Note: the PDK is modified. The flow below ran on ASAP7 with modified .lib files, in which the cells' delays, pin capacitances and power were randomly rescaled. The results are therefore not those of the original ASAP7. The other PDK files (.lef, .gds, wire RC) are unchanged.

==> src/rtl/fht_rd_unload_if.sv <==
// Bundle of start/config, RAM read-port and output-stream signals for the FHT bank unloader.
// No logic of its own; the unloader sits on the master side, the RAM/sink on the slave side.
// Stream uses valid/ready, RAM side is a fixed-latency read with no handshake.
interface fht_rd_unload_if #(
  parameter int D_BIT = 16,
  parameter int A_BIT = 8
);
  logic                    iSTART;
  logic                    iBIT_REV;
  logic [A_BIT-1:0]        oADDR_RD_0;
  logic [A_BIT-1:0]        oADDR_RD_1;
  logic [A_BIT-1:0]        oADDR_RD_2;
  logic [A_BIT-1:0]        oADDR_RD_3;
  logic signed [D_BIT-1:0] iDATA_0;
  logic signed [D_BIT-1:0] iDATA_1;
  logic signed [D_BIT-1:0] iDATA_2;
  logic signed [D_BIT-1:0] iDATA_3;
  logic signed [D_BIT-1:0] oDATA;
  logic [A_BIT+1:0]        oIDX;
  logic                    oVALID;
  logic                    iREADY;
  logic                    oLAST;
  logic                    oBUSY;
  logic                    oDONE;

  modport master (
    input  iSTART, iBIT_REV, iDATA_0, iDATA_1, iDATA_2, iDATA_3, iREADY,
    output oADDR_RD_0, oADDR_RD_1, oADDR_RD_2, oADDR_RD_3,
    output oDATA, oIDX, oVALID, oLAST, oBUSY, oDONE
  );

  modport slave (
    output iSTART, iBIT_REV, iDATA_0, iDATA_1, iDATA_2, iDATA_3, iREADY,
    input  oADDR_RD_0, oADDR_RD_1, oADDR_RD_2, oADDR_RD_3,
    input  oDATA, oIDX, oVALID, oLAST, oBUSY, oDONE
  );
endinterface

==> src/rtl/fht_rd_unload.sv <==
// Reads the four FHT result banks line by line and emits the samples as one ordered stream.
// First beat RD_LAT cycles after start; each line costs RD_LAT idle cycles plus 4 beats.
// Backpressure: oDATA/oIDX/oLAST hold while oVALID & !iREADY; RAM reads stall with the stream.
module fht_rd_unload #(
  parameter int D_BIT  = 16,
  parameter int A_BIT  = 8,
  parameter int RD_LAT = 2
) (
  input logic           iCLK,
  input logic           iRESET,
  fht_rd_unload_if.master bus
);

  localparam int CW = (RD_LAT < 2) ? 1 : $clog2(RD_LAT + 1);
  localparam logic [CW-1:0]    LAT_LAST = CW'(RD_LAT - 1);
  localparam logic [A_BIT-1:0] J_LAST   = {A_BIT{1'b1}};

  typedef enum logic [1:0] {S_IDLE, S_ADDR, S_WAIT, S_EMIT} state_t;

  state_t                  state, state_n;
  logic [A_BIT-1:0]        j, j_n;
  logic [1:0]              b, b_n;
  logic                    brev, brev_n;
  logic [CW-1:0]           cnt, cnt_n;
  logic [A_BIT-1:0]        addr, addr_n;
  logic                    done, done_n;
  logic                    cap;
  logic signed [D_BIT-1:0] bufw [4];

  // Line counter to RAM line: bit-reversed in reverse mode, identity otherwise.
  function automatic logic [A_BIT-1:0] line_addr(input logic [A_BIT-1:0] jj, input logic rev);
    logic [A_BIT-1:0] r;
    for (int i = 0; i < A_BIT; i++) r[i] = jj[A_BIT-1-i];
    return rev ? r : jj;
  endfunction

  // Next-state logic: address issue, read-latency wait, 4-beat emit per line.
  always_comb begin
    state_n = state;
    j_n     = j;
    b_n     = b;
    brev_n  = brev;
    cnt_n   = cnt;
    addr_n  = addr;
    done_n  = 1'b0;
    cap     = 1'b0;
    case (state)
      S_IDLE: begin
        if (bus.iSTART) begin
          j_n     = '0;
          b_n     = '0;
          brev_n  = bus.iBIT_REV;
          addr_n  = line_addr('0, bus.iBIT_REV);
          cnt_n   = '0;
          state_n = S_WAIT;
        end
      end
      S_ADDR: begin
        addr_n  = line_addr(j, brev);
        cnt_n   = '0;
        state_n = S_WAIT;
      end
      S_WAIT: begin
        if (cnt == LAT_LAST) begin
          cap     = 1'b1;
          b_n     = '0;
          state_n = S_EMIT;
        end else begin
          cnt_n = cnt + 1'b1;
        end
      end
      S_EMIT: begin
        if (bus.iREADY) begin
          if (b != 2'd3) begin
            b_n = b + 2'd1;
          end else if (j != J_LAST) begin
            // Next line's address goes out on the same edge that takes the 4th beat.
            j_n     = j + 1'b1;
            addr_n  = line_addr(j + 1'b1, brev);
            cnt_n   = '0;
            state_n = S_WAIT;
          end else begin
            done_n  = 1'b1;
            state_n = S_IDLE;
          end
        end
      end
      default: state_n = S_IDLE;
    endcase
  end

  // Control state registers.
  always_ff @(posedge iCLK or posedge iRESET) begin
    if (iRESET) begin
      state <= S_IDLE;
      j     <= '0;
      b     <= '0;
      brev  <= 1'b0;
      cnt   <= '0;
      addr  <= '0;
      done  <= 1'b0;
    end else begin
      state <= state_n;
      j     <= j_n;
      b     <= b_n;
      brev  <= brev_n;
      cnt   <= cnt_n;
      addr  <= addr_n;
      done  <= done_n;
    end
  end

  // Line buffer: one word per bank, loaded when the read data becomes valid.
  always_ff @(posedge iCLK or posedge iRESET) begin
    if (iRESET) begin
      for (int i = 0; i < 4; i++) bufw[i] <= '0;
    end else if (cap) begin
      bufw[0] <= bus.iDATA_0;
      bufw[1] <= bus.iDATA_1;
      bufw[2] <= bus.iDATA_2;
      bufw[3] <= bus.iDATA_3;
    end
  end

  assign bus.oADDR_RD_0 = addr;
  assign bus.oADDR_RD_1 = addr;
  assign bus.oADDR_RD_2 = addr;
  assign bus.oADDR_RD_3 = addr;
  assign bus.oDATA      = bufw[b];
  assign bus.oIDX       = {j, b};
  assign bus.oVALID     = (state == S_EMIT);
  assign bus.oLAST      = (state == S_EMIT) && (j == J_LAST) && (b == 2'd3);
  assign bus.oBUSY      = (state != S_IDLE);
  assign bus.oDONE      = done;

endmodule

==> src/flat_wrapper.sv <==
// flat-port wrapper written by rule: the top's interface ports become plain ports
module fht_rd_unload_flat 
#(
  parameter int D_BIT  = 16,
  parameter int A_BIT  = 8,
  parameter int RD_LAT = 2
)
  (iCLK, iRESET, bus_iSTART, bus_iBIT_REV, bus_iDATA_0, bus_iDATA_1, bus_iDATA_2, bus_iDATA_3, bus_iREADY, bus_oADDR_RD_0, bus_oADDR_RD_1, bus_oADDR_RD_2, bus_oADDR_RD_3, bus_oDATA, bus_oIDX, bus_oVALID, bus_oLAST, bus_oBUSY, bus_oDONE);
  fht_rd_unload_if #(.D_BIT(D_BIT), .A_BIT(A_BIT)) bus_i ();
  input logic iCLK;
  input logic iRESET;
  input wire logic [$bits(bus_i.iSTART)-1:0] bus_iSTART;
  input wire logic [$bits(bus_i.iBIT_REV)-1:0] bus_iBIT_REV;
  input wire logic [$bits(bus_i.iDATA_0)-1:0] bus_iDATA_0;
  input wire logic [$bits(bus_i.iDATA_1)-1:0] bus_iDATA_1;
  input wire logic [$bits(bus_i.iDATA_2)-1:0] bus_iDATA_2;
  input wire logic [$bits(bus_i.iDATA_3)-1:0] bus_iDATA_3;
  input wire logic [$bits(bus_i.iREADY)-1:0] bus_iREADY;
  output wire logic [$bits(bus_i.oADDR_RD_0)-1:0] bus_oADDR_RD_0;
  output wire logic [$bits(bus_i.oADDR_RD_1)-1:0] bus_oADDR_RD_1;
  output wire logic [$bits(bus_i.oADDR_RD_2)-1:0] bus_oADDR_RD_2;
  output wire logic [$bits(bus_i.oADDR_RD_3)-1:0] bus_oADDR_RD_3;
  output wire logic [$bits(bus_i.oDATA)-1:0] bus_oDATA;
  output wire logic [$bits(bus_i.oIDX)-1:0] bus_oIDX;
  output wire logic [$bits(bus_i.oVALID)-1:0] bus_oVALID;
  output wire logic [$bits(bus_i.oLAST)-1:0] bus_oLAST;
  output wire logic [$bits(bus_i.oBUSY)-1:0] bus_oBUSY;
  output wire logic [$bits(bus_i.oDONE)-1:0] bus_oDONE;
  assign bus_i.iSTART = bus_iSTART;
  assign bus_i.iBIT_REV = bus_iBIT_REV;
  assign bus_i.iDATA_0 = bus_iDATA_0;
  assign bus_i.iDATA_1 = bus_iDATA_1;
  assign bus_i.iDATA_2 = bus_iDATA_2;
  assign bus_i.iDATA_3 = bus_iDATA_3;
  assign bus_i.iREADY = bus_iREADY;
  assign bus_oADDR_RD_0 = bus_i.oADDR_RD_0;
  assign bus_oADDR_RD_1 = bus_i.oADDR_RD_1;
  assign bus_oADDR_RD_2 = bus_i.oADDR_RD_2;
  assign bus_oADDR_RD_3 = bus_i.oADDR_RD_3;
  assign bus_oDATA = bus_i.oDATA;
  assign bus_oIDX = bus_i.oIDX;
  assign bus_oVALID = bus_i.oVALID;
  assign bus_oLAST = bus_i.oLAST;
  assign bus_oBUSY = bus_i.oBUSY;
  assign bus_oDONE = bus_i.oDONE;
  fht_rd_unload #(.D_BIT(D_BIT), .A_BIT(A_BIT), .RD_LAT(RD_LAT)) u_core (.iCLK(iCLK), .iRESET(iRESET), .bus(bus_i));
endmodule
==> config.mk <==
export PLATFORM = asap7
export DESIGN_NAME = fht_rd_unload_flat
export DESIGN_NICKNAME = d
export VERILOG_FILES = /design/src/rtl/fht_rd_unload_if.sv /design/src/rtl/fht_rd_unload.sv /design/src/flat_wrapper.sv
export SDC_FILE = /design/constraint.sdc
export NUM_CORES = 1
export LEC_CHECK = 0
export CORE_MARGIN = 2
export CORE_UTILIZATION = 45
export CORNER = TC
export DETAILED_ROUTE_END_ITERATION = 7
export DONT_BUFFER_PORTS = 1
export SKIP_CTS_REPAIR_TIMING = 1
export SYNTH_ARGS = -nofsm -noshare
export SYNTH_HDL_FRONTEND = slang
export SYNTH_SLANG_ARGS = --single-unit
export TC_NLDM_LIB_FILES = /design/modified/asap7sc7p5t_AO_RVT_TT_nldm_211120.lib /design/modified/asap7sc7p5t_INVBUF_RVT_TT_nldm_220122.lib /design/modified/asap7sc7p5t_OA_RVT_TT_nldm_211120.lib /design/modified/asap7sc7p5t_SIMPLE_RVT_TT_nldm_211120.lib /design/modified/asap7sc7p5t_SEQ_RVT_TT_nldm_220123.lib
export TNS_END_PERCENT = 1
==> constraint.sdc <==
# times in ps, capacitances in fF
create_clock -name iCLK -period 1020 [get_ports iCLK]
set_input_delay 102 -clock iCLK [delete_from_list [all_inputs] [get_ports iCLK]]
set_output_delay 102 -clock iCLK [all_outputs]
set_load 1 [all_outputs]
==> asap7_excerpts/config.mk <==
# Excerpt of asap7/config.mk
# A value set with ?= is a default, which the design's own settings replace.
export DONT_USE_CELLS          = *x1p*_ASAP7* *xp*_ASAP7*
export DONT_USE_CELLS          += SDF* ICG*
export IO_PLACER_H             ?= M4
export IO_PLACER_V             ?= M5
export PLACE_DENSITY ?= 0.60
export MIN_ROUTING_LAYER       ?= M2
export MIN_CLK_ROUTING_LAYER   ?= M4
export MAX_ROUTING_LAYER       ?= M7
==> asap7_excerpts/tech.lef <==
# Excerpt of asap7/lef/asap7_tech_1x_201209.lef
LAYER M1
  TYPE ROUTING ;
  DIRECTION VERTICAL ;
  PITCH 0.036 ;
  WIDTH 0.018 ;
END M1
LAYER M2
  TYPE ROUTING ;
  DIRECTION HORIZONTAL ;
  WIDTH 0.018 ;
  PITCH 0.045 0.036 ;
END M2
LAYER M3
  TYPE ROUTING ;
  DIRECTION VERTICAL ;
  PITCH 0.036 ;
  WIDTH 0.018 ;
END M3
LAYER M4
  TYPE ROUTING ;
  DIRECTION HORIZONTAL ;
  PITCH 0.048 ;
  WIDTH 0.024 ;
END M4
LAYER M5
  TYPE ROUTING ;
  DIRECTION VERTICAL ;
  PITCH 0.048 ;
  WIDTH 0.024 ;
END M5
LAYER M6
  TYPE ROUTING ;
  DIRECTION HORIZONTAL ;
  PITCH 0.064 ;
  WIDTH 0.032 ;
END M6
LAYER M7
  TYPE ROUTING ;
  DIRECTION VERTICAL ;
  PITCH 0.064 ;
  WIDTH 0.032 ;
  TYPE ROUTING ;
  DIRECTION VERTICAL ;
END M7
# Excerpt of asap7/lef/asap7sc7p5t_28_R_1x_220121a.lef
SITE asap7sc7p5t
  CLASS CORE ;
  SIZE 0.054 BY 0.270 ;
END asap7sc7p5t
==> asap7_excerpts/setRC.tcl <==
# Excerpt of asap7/setRC.tcl
# Resistance in kohm and capacitance in fF, per um of wire. Final timing uses extracted values instead.
set_layer_rc -layer M2 -resistance 4.62311E-02 -capacitance 1.84542E-01
set_layer_rc -layer M3 -resistance 3.63251E-02 -capacitance 1.53955E-01
set_layer_rc -layer M4 -resistance 2.03083E-02 -capacitance 1.89434E-01
set_layer_rc -layer M5 -resistance 1.93005E-02 -capacitance 1.71593E-01
set_layer_rc -layer M6 -resistance 1.18619E-02 -capacitance 1.76146E-01
set_layer_rc -layer M7 -resistance 1.25311E-02 -capacitance 1.47030E-01
set_wire_rc -signal -resistance 3.23151E-02 -capacitance 1.73323E-01
set_wire_rc -clock -resistance 5.13971E-02 -capacitance 1.44549E-01
==> asap7_excerpts/modified/cells.lib <==
/* Modified .lib (not the original ASAP7 values) */
/* Excerpt of the modified library that the flow read. It holds, for a selection of cell families,
   the type with the most instances after synthesis of run 1. Some cells of the worst setup path
   after layout of run 1 are included. Some of that path's arcs have their delay table, with only
   the index points near the path's slews and loads. Of an arc's conditions, only those that set its
   delay on the path are kept. The other tables are samples, cut to their first index points. All
   files have the units and conditions of the first. Everything else is left out. */
/* /design/modified/asap7sc7p5t_AO_RVT_TT_nldm_211120.lib (modified) */
library (asap7sc7p5t_AO_RVT_TT_nldm_211120) {
  delay_model : table_lookup;
  capacitive_load_unit (1,ff);
  leakage_power_unit : "1pW";
  time_unit : "1ps";
  voltage_unit : "1V";
  input_threshold_pct_fall : 50;
  input_threshold_pct_rise : 50;
  nom_voltage : 0.7;
  output_threshold_pct_fall : 50;
  output_threshold_pct_rise : 50;
  slew_lower_threshold_pct_fall : 10;
  slew_lower_threshold_pct_rise : 10;
  slew_upper_threshold_pct_fall : 90;
  slew_upper_threshold_pct_rise : 90;
  lu_table_template (delay_template_7x7_x1) {
    variable_1 : input_net_transition;
    variable_2 : total_output_net_capacitance;
  }
  cell (AO21x1_ASAP7_75t_R) {
    area : 0.08748;
    leakage_power () {
      value : 104.346;
    }
    pin (Y) {
      direction : output;
      function : "(A1 * A2) + (B)";
      timing () {
        related_pin : "B";
        timing_sense : positive_unate;
        timing_type : combinational;
        when : "(!A1 * A2)";
        cell_fall (delay_template_7x7_x1) {
          index_1 ("20, 40");
          index_2 ("1.44, 2.88");
          values ( \
            "47.5556, 56.6238", \
            "55.1692, 64.3848" \
          );
        }
      }
    }
    pin (A1) {
      direction : input;
      capacitance : 0.500422;
      rise_capacitance : 0.500422;
      fall_capacitance : 0.492731;
    }
    pin (A2) {
      direction : input;
      capacitance : 0.513018;
      rise_capacitance : 0.513018;
      fall_capacitance : 0.512649;
    }
    pin (B) {
      direction : input;
      capacitance : 0.513663;
      rise_capacitance : 0.508059;
      fall_capacitance : 0.513663;
    }
  }
}
/* /design/modified/asap7sc7p5t_INVBUF_RVT_TT_nldm_220122.lib (modified) */
library (asap7sc7p5t_INVBUF_RVT_TT_nldm_211120) {
  lu_table_template (delay_template_7x7_x1) {
    variable_1 : input_net_transition;
    variable_2 : total_output_net_capacitance;
  }
  cell (BUFx2_ASAP7_75t_R) {
    area : 0.0729;
    leakage_power () {
      value : 109.141;
    }
    pin (Y) {
      direction : output;
      function : "A";
      timing () {
        related_pin : "A";
        timing_sense : positive_unate;
        timing_type : combinational;
        cell_rise (delay_template_7x7_x1) {
          index_1 ("5, 10");
          index_2 ("1.44, 2.88, 5.76");
          values ( \
            "17.6533, 21.1095, 27.3377", \
            "19.5063, 22.89, 29.2323" \
          );
        }
      }
    }
    pin (A) {
      direction : input;
      capacitance : 0.523593;
      rise_capacitance : 0.523593;
      fall_capacitance : 0.523545;
    }
  }
  cell (INVx1_ASAP7_75t_R) {
    area : 0.04374;
    leakage_power () {
      value : 63.9485;
    }
    pin (Y) {
      direction : output;
      function : "!A";
      timing () {
        related_pin : "A";
        timing_sense : negative_unate;
        timing_type : combinational;
        cell_fall (delay_template_7x7_x1) {
          index_1 ("160, 320");
          index_2 ("5.76, 11.52, 23.04");
          values ( \
            "78.3858, 113.319, 165.424", \
            "104.954, 153.354, 224.386" \
          );
        }
      }
    }
    pin (A) {
      direction : input;
      capacitance : 0.626127;
      rise_capacitance : 0.626127;
      fall_capacitance : 0.625843;
    }
  }
}
/* /design/modified/asap7sc7p5t_OA_RVT_TT_nldm_211120.lib (modified) */
library (asap7sc7p5t_OA_RVT_TT_nldm_211120) {
  lu_table_template (delay_template_7x7_x1) {
    variable_1 : input_net_transition;
    variable_2 : total_output_net_capacitance;
  }
  power_lut_template (power_template_7x7_x1) {
    variable_1 : input_transition_time;
    variable_2 : total_output_net_capacitance;
  }
  cell (OA211x2_ASAP7_75t_R) {
    area : 0.11664;
    pin (Y) {
      direction : output;
      function : "(A1 * B * C) + (A2 * B * C)";
      timing () {
        related_pin : "C";
        timing_sense : positive_unate;
        timing_type : combinational;
        when : "(A1 * A2 * B)";
        cell_fall (delay_template_7x7_x1) {
          index_1 ("80, 160, 320");
          index_2 ("1.44, 2.88");
          values ( \
            "88.446, 94.1513", \
            "119.369, 125.712", \
            "163.42, 170.967" \
          );
        }
      }
    }
    pin (A1) {
      direction : input;
      capacitance : 0.375831;
      rise_capacitance : 0.372005;
      fall_capacitance : 0.375831;
    }
    pin (A2) {
      direction : input;
      capacitance : 0.398019;
      rise_capacitance : 0.397821;
      fall_capacitance : 0.398019;
    }
    pin (B) {
      direction : input;
      capacitance : 0.303235;
      rise_capacitance : 0.303235;
      fall_capacitance : 0.298413;
    }
    pin (C) {
      direction : input;
      capacitance : 0.31143;
      rise_capacitance : 0.31143;
      fall_capacitance : 0.304809;
    }
  }
  cell (OA21x2_ASAP7_75t_R) {
    area : 0.10206;
    leakage_power () {
      value : 160.04;
    }
    pin (Y) {
      direction : output;
      function : "(A1 * B) + (A2 * B)";
      internal_power () {
        related_pin : "B";
        when : "(!A1 * A2)";
        rise_power (power_template_7x7_x1) {
          index_1 ("5, 10, 20");
          index_2 ("1.44, 2.88, 5.76");
          values ( \
            "0.178497, 0.187123, 0.195875", \
            "0.174692, 0.183058, 0.192033", \
            "0.170392, 0.174264, 0.184012" \
          );
        }
      }
    }
    pin (A1) {
      direction : input;
      capacitance : 0.427107;
      rise_capacitance : 0.421302;
      fall_capacitance : 0.427107;
    }
    pin (A2) {
      direction : input;
      capacitance : 0.450366;
      rise_capacitance : 0.449621;
      fall_capacitance : 0.450366;
    }
    pin (B) {
      direction : input;
      capacitance : 0.440944;
      rise_capacitance : 0.440944;
      fall_capacitance : 0.435135;
    }
  }
}
/* /design/modified/asap7sc7p5t_SIMPLE_RVT_TT_nldm_211120.lib (modified) */
library (asap7sc7p5t_SIMPLE_RVT_TT_nldm_211120) {
  lu_table_template (delay_template_7x7_x1) {
    variable_1 : input_net_transition;
    variable_2 : total_output_net_capacitance;
  }
  power_lut_template (power_template_7x7_x1) {
    variable_1 : input_transition_time;
    variable_2 : total_output_net_capacitance;
  }
  cell (AND2x2_ASAP7_75t_R) {
    area : 0.08748;
    leakage_power () {
      value : 230.67;
    }
    pin (Y) {
      direction : output;
      function : "(A * B)";
      timing () {
        related_pin : "A";
        timing_sense : positive_unate;
        timing_type : combinational;
        cell_rise (delay_template_7x7_x1) {
          index_1 ("5, 10");
          index_2 ("1.44, 2.88");
          values ( \
            "36.1037, 42.7612", \
            "38.3542, 44.9917" \
          );
        }
      }
    }
    pin (A) {
      direction : input;
      capacitance : 0.396327;
      rise_capacitance : 0.396327;
      fall_capacitance : 0.385484;
    }
    pin (B) {
      direction : input;
      capacitance : 0.431584;
      rise_capacitance : 0.43134;
      fall_capacitance : 0.431584;
    }
  }
  cell (NAND2x1_ASAP7_75t_R) {
    area : 0.08748;
    leakage_power () {
      value : 86.6737;
    }
    pin (Y) {
      direction : output;
      function : "(!A) + (!B)";
      timing () {
        related_pin : "A";
        timing_sense : negative_unate;
        timing_type : combinational;
        cell_rise (delay_template_7x7_x1) {
          index_1 ("5, 10");
          index_2 ("0.72, 1.44, 2.88");
          values ( \
            "18.2637, 23.4807, 33.6561", \
            "21.2828, 26.671, 36.8125" \
          );
        }
      }
      internal_power () {
        related_pin : "B";
        rise_power (power_template_7x7_x1) {
          index_1 ("5, 10");
          index_2 ("0.72, 1.44, 2.88");
          values ( \
            "0.160933, 0.167335, 0.17252", \
            "0.154602, 0.159617, 0.165419" \
          );
        }
      }
    }
    pin (A) {
      direction : input;
      capacitance : 0.871361;
      rise_capacitance : 0.871361;
      fall_capacitance : 0.839494;
    }
    pin (B) {
      direction : input;
      capacitance : 0.871491;
      rise_capacitance : 0.870182;
      fall_capacitance : 0.871491;
    }
  }
  cell (NOR2x1_ASAP7_75t_R) {
    area : 0.08748;
    leakage_power () {
      value : 79.6009;
    }
    pin (Y) {
      direction : output;
      function : "(!A * !B)";
      timing () {
        related_pin : "A";
        timing_sense : negative_unate;
        timing_type : combinational;
        cell_rise (delay_template_7x7_x1) {
          index_1 ("5, 10");
          index_2 ("0.72, 1.44");
          values ( \
            "10.7305, 13.9744", \
            "12.469, 15.7384" \
          );
        }
      }
    }
    pin (A) {
      direction : input;
      capacitance : 0.781061;
      rise_capacitance : 0.75172;
      fall_capacitance : 0.781061;
    }
    pin (B) {
      direction : input;
      capacitance : 0.7934;
      rise_capacitance : 0.7934;
      fall_capacitance : 0.791474;
    }
  }
  cell (OR2x2_ASAP7_75t_R) {
    area : 0.08748;
    leakage_power () {
      value : 238.796;
    }
    pin (Y) {
      direction : output;
      function : "(A) + (B)";
      timing () {
        related_pin : "A";
        timing_sense : positive_unate;
        timing_type : combinational;
        cell_rise (delay_template_7x7_x1) {
          index_1 ("5, 10");
          index_2 ("1.44, 2.88");
          values ( \
            "27.8482, 32.9262", \
            "30.5036, 35.6055" \
          );
        }
      }
    }
    pin (A) {
      direction : input;
      capacitance : 0.542187;
      rise_capacitance : 0.53014;
      fall_capacitance : 0.542187;
    }
    pin (B) {
      direction : input;
      capacitance : 0.557217;
      rise_capacitance : 0.557217;
      fall_capacitance : 0.555928;
    }
  }
  cell (TIEHIx1_ASAP7_75t_R) {
    area : 0.04374;
    leakage_power () {
      value : 1.17496;
    }
    pin (H) {
      direction : output;
      function : "1";
    }
  }
  cell (XNOR2x2_ASAP7_75t_R) {
    area : 0.16038;
    leakage_power () {
      value : 383.19;
    }
    pin (Y) {
      direction : output;
      function : "(A * B) + (!A * !B)";
      timing () {
        related_pin : "A";
        timing_sense : positive_unate;
        timing_type : combinational;
        when : "B";
        cell_rise (delay_template_7x7_x1) {
          index_1 ("5, 10");
          index_2 ("1.44, 2.88");
          values ( \
            "36.8678, 43.0897", \
            "38.8116, 45.0328" \
          );
        }
      }
    }
    pin (A) {
      direction : input;
      capacitance : 0.865663;
      rise_capacitance : 0.86187;
      fall_capacitance : 0.865663;
    }
    pin (B) {
      direction : input;
      capacitance : 0.83691;
      rise_capacitance : 0.83691;
      fall_capacitance : 0.743835;
    }
  }
}
/* /design/modified/asap7sc7p5t_SEQ_RVT_TT_nldm_220123.lib (modified) */
library (asap7sc7p5t_SEQ_RVT_TT_nldm_220123) {
  lu_table_template (delay_template_7x7) {
    variable_1 : input_net_transition;
    variable_2 : total_output_net_capacitance;
  }
  power_lut_template (passive_power_template_7x1) {
    variable_1 : input_transition_time;
  }
  cell (DFFASRHQNx1_ASAP7_75t_R) {
    area : 0.37908;
    leakage_power () {
      value : 481.887;
    }
    pin (QN) {
      direction : output;
      function : "IQN";
      timing () {
        related_pin : "CLK";
        timing_sense : non_unate;
        timing_type : rising_edge;
        cell_rise (delay_template_7x7) {
          index_1 ("20, 40");
          index_2 ("5.76, 11.52, 23.04, 46.08");
          values ( \
            "152.397, 196.378, 279.361, 444.679", \
            "162.493, 206.43, 289.698, 454.467" \
          );
        }
      }
    }
    pin (CLK) {
      direction : input;
      capacitance : 0.374948;
      rise_capacitance : 0.374948;
      fall_capacitance : 0.373488;
      internal_power () {
        when : "(!D * !RESETN * !SETN * !QN)";
        rise_power (passive_power_template_7x1) {
          index_1 ("5, 10");
          values ( \
            "0.312406, 0.309006" \
          );
        }
      }
    }
    pin (D) {
      direction : input;
      capacitance : 0.45496;
      rise_capacitance : 0.45496;
      fall_capacitance : 0.452592;
    }
    pin (RESETN) {
      direction : input;
      capacitance : 0.59923;
      rise_capacitance : 0.59923;
      fall_capacitance : 0.597232;
    }
    pin (SETN) {
      direction : input;
      capacitance : 0.874355;
      rise_capacitance : 0.872564;
      fall_capacitance : 0.874355;
    }
    ff (IQN,IQNN) {
      clear : "!SETN";
      clocked_on : "CLK";
      next_state : "!D";
      preset : "!RESETN";
    }
  }
}
(results with the modified .lib)
-- Cells and area after synthesis of run 1, for the excerpt's cell types
- instances and area (cell type ; number ; area (um2)):
    NAND2x1 ; 94 ; 8.223
    DFFASRHQNx1 ; 88 ; 33.359
    OA21x2 ; 70 ; 7.144
    BUFx2 ; 65 ; 4.738
    INVx1 ; 44 ; 1.925
    AO21x1 ; 30 ; 2.624
    OA211x2 ; 22 ; 2.566
    OR2x2 ; 20 ; 1.750
    AND2x2 ; 12 ; 1.050
    NOR2x1 ; 7 ; 0.612
    XNOR2x2 ; 1 ; 0.160
    TIEHIx1 ; 1 ; 0.044
    other types (24) ; 89 ; 11.197
    total ; 543 ; 75.393

-- Cell delays on the worst setup path of the routed design of run 1
Loads are pin plus wire capacitance. Wire resistance can move a delay away from a plain table lookup.
- path kind: register -> output
- launch clock arrival: 65.5 ps
- arcs (cell type ; arc ; edge in and out ; wire delay to the input (ps) ; input transition (ps) ; fanout ; load capacitance (fF) ; arc delay (ps)):
    DFFASRHQNx1 ; CLK to QN ; rise to rise ; 0.0 ; 24.8 ; 20 ; 15.19 ; 224.2
    INVx1 ; A to Y ; rise to fall ; 2.1 ; 268.4 ; 18 ; 11.22 ; 137.3
    OA211x2 ; C to Y ; fall to fall ; 1.6 ; 169.9 ; 1 ; 0.73 ; 118.9
    AO21x1 ; B to Y ; fall to fall ; 0.1 ; 25.0 ; 1 ; 1.70 ; 51.0
- arrival: 600.9 ps
- required time: 918.0 ps
- slack: 317.1 ps

(results with the modified .lib)
==> results.txt, run 1 <==
The global-route wire length before repair is 2610 um. Summed over all failing endpoints, the final setup total negative slack is 0 ps. The data required time of the critical path is 918 ps. The clock-pin slew of the registers on the worst-case setup and hold paths came out at 26 ps. Setup violations remaining at the end of the flow were counted as 0.

The total placed cells including tap cells came out at 657. Counting instances in the post-synthesis netlist gives the leading cell types as NAND2x1, DFFASRHQNx1, OA21x2. Detailed placement finished with a half-perimeter wire length of 1290 um. The actual transition at the worst max-transition pin came out at 331 ps. The fraction of synthesis flops using an asynchronous set or reset pin is 1.00. The post-placement cell area came out at approximately 77 um2. The clock tree from TritonCTS is done. The row count came out at 47. The aggregate global-route resource usage is 0.0735. The number of nets with antenna violations after detailed routing is 0. The area growth from synthesis to layout is 4.43%. The depth of the CTS H-tree is 3.

The arrival time reported for the critical path endpoint came out at 601 ps. The origin of the worst setup path is u_core.b[0]. The biggest area contributor in the post-synthesis netlist is DFFASRHQNx1. The number of clock sinks came out at 88.

The number of global-route vias before repair came out at 4449. In this run the tightest slew margin relative to its limit is -0.0343. After synthesis the cells add up to 75.4 um2. The routed wire length came out at around 1800 um. Yosys instantiated no cell more often than NAND2x1.

The type of the worst min-delay path is input port to flip-flop. In the routed layout, each cell is associated on average with a via count of 7.36. The maximum fanout along the worst path is 20. The largest net degree at the start of global routing is 131. The internal reg-to-reg setup slack is around 420 ps. The number of placed I/O pins came out at 131. The tree is rooted in a BUFx4. The remaining global-route overflow is 0. The congestion estimate from routability-driven global placement came to 0.603. The clock skew is between 4 and 5 ps. The overall power consumption came out at 581 uW.

The maximum achievable frequency is 1420 MHz. The endpoint identified for the worst register-to-register timing path is u_core.j[5]. The average cell area after synthesis is 0.139 um2. The number of design-rule violations left by the first detailed-router iteration is 153.

The width of the die came out at 16.9 um. The finished cells cover ~79 um2. The number of vias after detailed routing is 4950. The synthesized instance count came out at 543. The number of library cell types mapped by synthesis came out at 36. The number of standard cells in the final layout excluding fillers came out at 673. The count of final hold-check violations is 0. The share of the core filled with cells in the final layout came out at 0.483. Dividing the detail-routed wire length by the instance count gives 2.60 um. The post-layout net count is 643. The compound-cell area share of the yosys netlist came out at 0.264. Counting I/O delays and the setup requirement, the final critical path takes approximately 700 ps.

The leakage dissipation is ~61 nW. For this run, the number of Yosys warnings is 1. The portion of synthesized cell area occupied by the leading cell type came out at 0.442. The flow ran to the end, but the final reports show violations. Final hold analysis gives a worst-case slack of between 30 and 40 ps. The power density of the placed cells came out at 7380 nW/um2. After detailed routing, the number of remaining DRC violations is 0. The number of port buffers came out at 0. Setup repair after global routing left no endpoint under its margin.

The starting density of the core is 0.462. The worst slack at placement came out at 401 ps. The portion of the post-synthesis area used by sequential elements is 0.442. The height of the chip came out at 16.9 um. The final reports fail on max-slew violations.

The minimum setup slack in the final design is 317 ps. Counting along the longest clock path gives a buffer depth of 2. The worst ir drop on vdd is 2.07 mV. The launch point of the worst reg-to-reg path is u_core.j[4].

The TritonCTS buffer count came out at 9. For the worst flop-to-flop path, the logic depth is 4. The layout cell share with drive strength beyond 1 came out at 0.269.

Clock latency on the worst-skew pair, taken at its later pin, is 66 ps. The main combinational cell family by area after synthesis is compound AO/OA/AOI/OAI gates. The worst setup path is of the flip-flop to primary output kind. The final clock period utilization by the worst path came out at 0.689. The post-synthesis adder-cell area fraction is 0.

The detailed-router iteration count before antenna repair is 4. The total area inside the core boundary comes to 163 um2. Of the total synthesized cell area, the portion taken by XOR and XNOR cells is 0.00425. The critical path ends at bus_oDATA[14]. After synthesis the netlist holds a flip-flop and latch count of 88. The most used flip-flop cell after synthesis is DFFASRHQNx1. The number of diodes added for antenna fixing came out at 0. Ranked by total cell area, the synthesized netlist is headed by DFFASRHQNx1, NAND2x1, OA21x2, BUFx2, AO21x1. The area share of and/or/nand/nor cells after synthesis came out at 0.192.

The total of max-cap violations is 0. STA classifies the critical path endpoint as a primary output. The number of max-slew violations in the final report is 33. The die covers 287 um2. The worst setup path is launched from a flip-flop.
-- worst max-delay path: stages, from the launching register on --
cell and delay, ps:
DFFASRHQNx1 224, INVx1 137, OA211x2 119, AO21x1 51
-- sequential cells by signal, summed over array words and instances (netlist names) --
register and cells:
u_core.bus.oADDR_RD_0 8, u_core.state 2, u_core.cnt 2, u_core.j 8, u_core.bufw 64, u_core.b 2
u_core.bus.oDONE 1, u_core.brev 1
-- worst min path at each step --
stage                                   from                  endpoint  slack (ps)  depth (start not counted)
global route                 bus_iDATA_2[11]           u_core.bufw[27]          24                          1
CTS                          bus_iDATA_2[11]           u_core.bufw[27]          29                          1
global placement    u_core.bus.oADDR_RD_0[5]  u_core.bus.oADDR_RD_0[5]         101                          1
floorplan           u_core.bus.oADDR_RD_0[2]  u_core.bus.oADDR_RD_0[2]          96                          1
detailed placement  u_core.bus.oADDR_RD_0[5]  u_core.bus.oADDR_RD_0[5]         101                          1
finish                        bus_iDATA_2[3]           u_core.bufw[19]          31                          1
-- cells by family (layout without fill, tap and decap cells) --
logic type      Yosys count  after routing
compound gates          176            176
simple gates            161            161
buf+inv                 115             64
flops                    88             88
xor+xnor                  2              2
other cells               1             88
-- cells in the final DEF (no fill, tap or decap), drive strengths merged, types with 3 or more instances in the layout --
| master | synthesis | layout |
|---|---|---|
| NOR2 | 7 | 7 |
| AO21 | 30 | 30 |
| AOI21 | 4 | 4 |
| AOI211 | 7 | 7 |
| NAND2 | 94 | 94 |
| AND2 | 13 | 13 |
| OR4 | 3 | 3 |
| OA21 | 70 | 70 |
| OAI22 | 5 | 5 |
| OA211 | 22 | 22 |
| DFFASRHQN | 88 | 88 |
| AO221 | 5 | 5 |
| AND3 | 11 | 11 |
| OR2 | 20 | 20 |
| TIEHI | 1 | 88 |
| OR3 | 7 | 7 |
| INV | 45 | 47 |
| BUF | 70 | 17 |
| OAI21 | 22 | 22 |
-- power by group --
group | switching, mW | internal, mW | leakage, nW
clock | 0.0317 | 0.0301 | 1.79
sequential | 0.0454 | 0.201 | 26.8
combinational | 0.125 | 0.149 | 31.9
total | 0.202 | 0.379 | 60.5
-- final cells by class --
class / count / area, um2
tie: 88 / 3.85
sequential: 88 / 33.4
fill: 822 / 84.4
multi-input combinational: 339 / 34.7
timing repair buffer: 3 / 0.321
tap: 94 / 2.74
inverter: 45 / 2.01
clock inverter: 2 / 0.160
clock buffer: 14 / 1.57
-- routing by layer --
| layer | routed length [um] | GRT usage |
|---|---|---|
| M7 | 0 | 0 |
| M6 | 0 | 0 |
| M5 | 117 | 0.0351 |
| M4 | 236 | 0.0417 |
| M3 | 795 | 0.133 |
| M2 | 601 | 0.155 |
Power figures use the tool's default switching activity.
==> run 2, diff against run 1 <==
ABC_AREA = 1   (was default)
clock period = 680 ps   (was 1020 ps; I/O delays follow)
(results with the modified .lib)
==> run 2 against run 1 <==
Net effect:
- the flow now finishes without violations
- wire length down 5.3%
- critical path depth up 1
- clock skew up 1.4 ps
- first-iteration DRC count down 7.8%
- clock power up 51%
- non-clock buffer count up 71
- largest power group unchanged
- largest cell class unchanged
- synthesized cell count up 4.6%
- global-route usage down 0.67 points
- worst hold slack worse by 24 ps
- sequential share of layout area down 3.6 points
==> results.txt, run 2 <==
Ranked by flip-flop count, first place goes to u_core.bufw. The clock-pin slew of the registers on the worst-case setup and hold paths is 27 ps (about the same). The number of design-rule violations left by the first detailed-router iteration is 141 (-7.8%). The number of global-route vias before repair is 4349 (-2.2%).

The detailed placement HPWL is 1200 um (-7.1%). In the synthesized netlist the dominant register cell turns out to be DFFASRHQNx1. The proportion of total power due to net switching is 0.397 (+0.0495). The largest net degree at the start of global routing came to 78 (-40%). The fraction of synthesis flops using an asynchronous set or reset pin is 1.00 (unchanged).

The area overhead of the layout relative to synthesis is 11.8%. The part of the total power dissipated in combinational logic is 0.514 (+0.044). The portion of the post-synthesis area used by sequential elements is 0.434 (-0.00848). The net switching power is 359 uW (+78%).

The total of max-cap violations is 0 (unchanged). The cell area after layout is 86.0 um2 (+9.2%). The flip-flop and latch count after synthesis is 88 (unchanged). The height of the chip came out at 17.1 um (+0.74%). The number of port buffers is 0 (unchanged). The final clock period utilization by the worst path is 0.847.

The layout cell share with drive strength beyond 1 is 0.210 (-0.0593). The number of clock sinks is 88 (unchanged). The detailed-router iteration count before antenna repair came to 3 (-1). The row count came out at 47 (unchanged).

The routed length per instance is 2.11 um (-19%). The arrival time reported for the critical path endpoint came to 508 ps (-93 ps). The global-route wire length before repair came out at 2430 um (-7.2%). The clock latency on the worst-skew pair came out at 67 ps (about the same). The synthesis warning total is 1 (unchanged). The leakage dissipation came out at 58.4 nW (-3.5%). The worst ir drop on vdd is 2.18 mV (+5.1%).

The full die area came out at 291 um2 (+1.5%). The routed wire length came out at 1660 um (-5.3%). The flow ran to the end, and the final reports show no timing, DRC or antenna violations.

In this run the clock root is driven by a BUFx4. The maximum fanout along the worst path is 34 (+70%). The internal power component is 546 uW (+44%). The depth of the CTS H-tree is 3 (unchanged). The number of diodes added for antenna fixing is 0 (unchanged). The maximum achievable frequency is 1740 MHz. Yosys attributes the largest share of cell area to DFFASRHQNx1, NOR2x1, AO21x1, BUFx2, NAND2x1. The number of max-slew violations in the final report came out at 0 (-100%). The data required time of the critical path is 612 ps (-306 ps). The weighted congestion reported at the end of routability-driven placement is 0.559 (-7.3%). The number of library cell types mapped by synthesis was 28 (-22%). The final routed DRC violation total is 0 (unchanged). The core box area came out at 165 um2 (+1.3%). The power density of the placed cells is 10500 nW/um2 (+43%). The fraction of power consumed by sequential logic came out at 0.383 (-0.040).

In the layout the commonest cells are NOR2x1, AO21x1, DFFASRHQNx1, TIEHIx1, BUFx2. The post-layout net count came out at 754 (+17%). The portion of synthesized cell area occupied by the leading cell type came out at 0.434 (-0.00848). DFFASRHQNx1 takes more of the synthesized area than any other cell. The remaining global-route overflow came out at 0 (unchanged). The clock network fraction of design power is 0.103 (-0.003). The category of the worst setup path capture point is a primary output. The clock skew came to 5.49 ps (+1.38 ps). The maximum clock insertion buffer count is 2 (unchanged). The per-cell via count in the routed design is 6.53 (-11%). The remaining max-slew budget at the tightest pin came out at 0.161 (+0.196). The most common library cell in the layout ignoring fill and taps is NOR2x1.

The post-placement cell area is 79.1 um2 (+2.8%). The average cell area after synthesis is 0.135 um2 (-2.5%). The TritonCTS buffer count is 9 (unchanged). By count the netlist is led by NOR2x1, AO21x1, DFFASRHQNx1.

The clock period could shrink to between 500 and 600 ps. The most repeated cell in the gate-level netlist after synthesis is NOR2x1. The aggregate global-route resource usage came to 0.0668 (-0.00669). The number of placed I/O pins came to 131 (unchanged). The post-synthesis instance area came out at 76.9 um2 (+2.0%). Setup repair after global routing left no endpoint under its margin. The total negative slack for setup checks is 0 ps (unchanged). The final-layout fill cell count is 891 (+8.4%). The path class of the tightest hold or removal check is input port to flip-flop. The starting density of the core came out at 0.465 (+0.00316). The count of endpoints failing setup in the final report came out at 0 (unchanged). The critical path in this run is classified as flip-flop to primary output. The number of nets with antenna violations after detailed routing came out at 0 (unchanged). The synthesized instance count came out at 568 (+4.6%). The clock tree from TritonCTS is done.

The count of final hold-check violations is 0 (unchanged). The width of the die came out at 17.1 um (+0.74%). The actual transition at the worst max-transition pin was 268 ps (-62.7 ps). The number of vias after detailed routing was 5117 (+3.4%). The worst setup path is launched from a flip-flop. The number of flip-flops in the largest register came out at 64 (unchanged).
[run 2: layout make-up]
class / instances / area, um2 / share of cell area
clock buffer: 11 / 1.31 / 0.0153
tie: 88 / 3.85 / 0.0448
timing repair buffer: 74 / 5.61 / 0.0653
clock inverter: 5 / 0.642 / 0.00746
tap: 94 / 2.74 / 0.0319
sequential: 88 / 33.4 / 0.388
multi-input combinational: 375 / 36.0 / 0.418
inverter: 49 / 2.48 / 0.0288
[run 2: metrics by stage]
stage / setup slack [ps] / util / cells / hold WS (ps) / total power [mW]
floorplan: 275 / - / 655 / 73.1 / 0.809
global placement: 168 / 0.479 / 701 / 38.5 / 0.809
detailed placement: 162 / 0.479 / 701 / 38.5 / 0.813
finish: 104 / 0.521 / 784 / 7.44 / 0.905
CTS: 98.0 / 0.491 / 717 / -45.9 / 0.905
global route: 68.5 / 0.521 / 784 / -0.567 / 0.947
[run 2: path summary, 6_finish.rpt]
| check | depth (start not counted) | startpoint | endpoint | slack [ps] |
|---|---|---|---|---|
| worst max-delay path | 4 | u_core.b[0] | bus_oDATA[4] | 104 |
| worst min-delay path | 1 | bus_iDATA_0[1] | u_core.bufw[49] | 7 |
| worst max register to register | 7 | u_core.state[0] | u_core.bus.oADDR_RD_0[3] | 160 |
| worst min register to register | 1 | u_core.cnt[1] | u_core.cnt[1] | 109 |
| max in group asynchronous | 4 | iRESET | u_core.bus.oDONE | 558 |
| min in group asynchronous | 4 | iRESET | u_core.brev | 15 |
[run 2: cell families (layout without fill, tap and decap cells)]
kind of cell              after synthesis  in the layout  share of synthesized area
and+or+nand+nor                       220            220                      0.280
AOI/OAI and AO/OA                     153            153                      0.184
other                                   1             88                   0.000569
xor gates and xnor gates                2              2                    0.00417
DFF                                    88             88                      0.434
buffers and inverters                 104            139                     0.0975
[run 2: critical path, cell delays in order (launching register included)]
cell,delay [ps]
DFFASRHQNx1,170
INVx2,107
AO21x1,80
AO21x1,46
NAND2x1,30
[run 2: power by group through the flow]
stage / clock network, mW / registers [mW] / logic, mW
after floorplan: 0 / 0.338 / 0.471
after global placement: 0 / 0.352 / 0.457
after detailed placement: 0 / 0.352 / 0.461
after CTS: 0.0953 / 0.347 / 0.463
after global routing: 0.0990 / 0.351 / 0.496
final: 0.0931 / 0.346 / 0.465
[run 2: per-layer routing]
metal / routed length, um / vias to the layer above / global-route usage
M3: 738 / 310 / 0.116
M7: 0 / - / 0
M1: - / 1921 / -
M6: 0 / 0 / 0
M5: 83 / 0 / 0.0239
M2: 618 / 2800 / 0.151
M4: 217 / 86 / 0.0403
==> run 3, diff against run 2 <==
clock period = 486 ps   (was 680 ps; I/O delays follow)
(results with the modified .lib)
==> run 3 against run 2 <==
Net effect:
- first-iteration DRC count fell by 2.1%
- via count grew 4.1%
- combinational power grew 63%
- critical path type unchanged
==> results.txt, run 3 (synthesis gave the netlist of run 2 again) <==
TritonCTS built the clock tree. The detailed-router iteration count before antenna repair is 4 (+1). The CTS root buffer is BUFx4. The worst ir drop on vdd was 3.58 mV (+64%).

The actual transition at the worst max-transition pin was 203 ps (-65.1 ps). The area overhead of the layout relative to synthesis is 18.2%. The number of global-route vias before repair came out at 4496 (+3.4%).

Setup repair after global routing left no endpoint under its margin. The global-route wire length before repair came out at 2490 um (+2.8%). The remaining max-slew budget at the tightest pin was 0.365 (+0.204).

The starting density of the core came out at 0.465 (unchanged). The routed wire length is 1720 um (+3.4%). The worst setup path is captured at a primary output.

The full die area was 291 um2 (unchanged). Traced cell by cell, the critical path runs through BUFx3 > INVx3 > AO21x1 > AO21x1 > NAND2x1. The number of flip-flops in the largest register is 64 (unchanged). The largest net degree at the start of global routing came out at 52 (-33%). The post-layout net count is 816 (+8.2%). The flow ran to the end, and the final reports show no timing, DRC or antenna violations. The number of placed I/O pins is 131 (unchanged). The maximum clock insertion buffer count came out at 2 (unchanged). The cell with the largest stage delay on the worst path is DFFASRHQNx1. The startpoint identified for the worst register-to-register timing path is u_core.state[0]. In this run the worst setup path begins at u_core.b[1]. The count of endpoints failing setup in the final report was 0 (unchanged). The TritonCTS buffer count came out at 9 (unchanged).

The kind of critical path is flip-flop to primary output. In the layout the commonest cells are NOR2x1, AO21x1, BUFx2. The maximum fanout along the worst path came out at 18 (-47%). The arrival time reported for the critical path endpoint is 404 ps (-104 ps). The worst setup path is launched from a flip-flop. The weighted congestion reported at the end of routability-driven placement came to 0.557 (-0.32%). The library cell used most frequently in the layout, excluding fill and tap cells, is NOR2x1. The number of max-slew violations in the final report came to 0 (unchanged). The number of nets with antenna violations after detailed routing came out at 0 (unchanged). Subtracting the final worst setup slack from the clock period gives roughly 450 ps. The number of clock sinks came to 88 (unchanged). The maximum single-stage delay on the critical path is 113 ps (-57 ps). The detailed placement HPWL is 1220 um (+1.7%).

The clock-pin slew of the registers on the worst-case setup and hold paths came to 25 ps (about the same). The height of the chip is 17.1 um (unchanged). The routed length per instance is 2.03 um (-4.1%). The power density of the placed cells is 15200 nW/um2 (+44%). The number of standard cells in the final layout excluding fillers is 846 (+7.9%).

The core box area came out at 165 um2 (unchanged). The maximum achievable frequency is 2210 MHz. The min-delay analysis places its worst path in the category input port to flip-flop. The data required time of the critical path was 437 ps (-175 ps). The number of diodes added for antenna fixing was 0 (unchanged). The remaining global-route overflow came out at 0 (unchanged). The number of vias after detailed routing is 5329 (+4.1%).

The total of max-cap violations was 0 (unchanged). Among the stages of the critical path, the cell type that occurs most often is AO21x1. The aggregate global-route resource usage was 0.0686 (+0.00179). The total negative slack for setup checks is 0 ps (unchanged).

The per-cell via count in the routed design came out at 6.30 (-3.5%). The clock latency on the worst-skew pair came out at 65 ps (-2 ps). The number of port buffers was 0 (unchanged). The source of the worst hold timing path is bus_iDATA_2[8]. The register ranked first by flip-flop count is u_core.bufw. The final clock period utilization by the worst path is 0.931. The width of the die came out at 17.1 um (unchanged). The final routed DRC violation total is 0 (unchanged). The number of design-rule violations left by the first detailed-router iteration came out at 138 (-2.1%).

The depth of the CTS H-tree is 3 (unchanged). The layout cell share with drive strength beyond 1 came out at 0.275 (+0.0651). The total placed cells including tap cells is 708 (+1.0%).

The leakage dissipation was 63.1 nW (+8.1%). The share of the core filled with cells in the final layout is 0.550 (+0.0298). The clock skew came out at 3.99 ps (-1.49 ps). The row count is 47 (unchanged). The count of final hold-check violations came to 0 (unchanged).
## run 3: changes by cell type in the layout (fill, tap and decap cells not counted)
cell	before	now
BUFx2	68	122
BUFx3	5	13
INVx4	2	0
BUFx10	0	1
BUFx16f	1	2
BUFx6f	2	3
BUFx8	0	1
CKINVDCx5p33	1	0
INVx3	7	6
## run 3: path summary, 6_finish.rpt
kind	end	slack [ps]	cells past startpoint
hold reg to reg	u_core.cnt[1]	109	1
setup reg to reg	u_core.bus.oADDR_RD_0[3]	61	8
max in group asynchronous	u_core.bufw[2]	395	4
setup / recovery	bus_oDATA[11]	33	5
hold / removal	u_core.bufw[24]	4	2
min in group asynchronous	u_core.bufw[13]	9	4
## run 3: worst max-delay path: cells and delay by family, from the launching register on
| family | cells | cell delay, ps |
|---|---|---|
| compound gates | 2 | 100 |
| buf+inv | 2 | 85 |
| flops | 1 | 113 |
| simple gates | 1 | 37 |
## run 3: area by class of cell
type / count / area, um2
fillers: 923 / 74.3
multi-input cells: 375 / 36.0
flip-flops and latches: 88 / 33.4
repair buffers: 136 / 10.4
tie cells: 88 / 3.85
well taps: 94 / 2.74
inverters: 49 / 2.48
clock buffers: 15 / 2.03
clock inverters: 1 / 0.0729
## run 3: power by group
group	internal, mW	total [mW]	switching [mW]	leakage, nW
clock	0.0842	0.150	0.0657	2.24
combinational	0.368	0.759	0.391	35.8
sequential	0.408	0.470	0.0616	25.0
total	0.860	1.38	0.519	63.1
## run 3: per-layer routing
| metal | routed length, um | global-route usage | part of all wire | vias up |
|---|---|---|---|---|
| M4 | 203 | 0.0314 | 0.12 | 81 |
| M5 | 100 | 0.0281 | 0.058 | 0 |
| M7 | 0 | 0 | 0 | - |
| M6 | 0 | 0 | 0 | 0 |
| M2 | 646 | 0.159 | 0.38 | 2857 |
| M3 | 764 | 0.121 | 0.45 | 346 |
| M1 | - | - | - | 2045 |
## run 3: per-stage QoR
stage / instance area [um2] / power (mW) / hold slack (ps) / setup slack (ps)
after floorplan: 80.7 / 1.13 / 53.7 / 101
after global placement: 79.9 / 1.14 / 42.5 / 74.9
after detailed placement: 79.9 / 1.15 / 42.8 / 57.7
after CTS: 82.0 / 1.30 / -36.8 / 9.41
after global routing: 90.9 / 1.44 / -0.364 / 9.28
final: 90.9 / 1.38 / 4.49 / 33.4
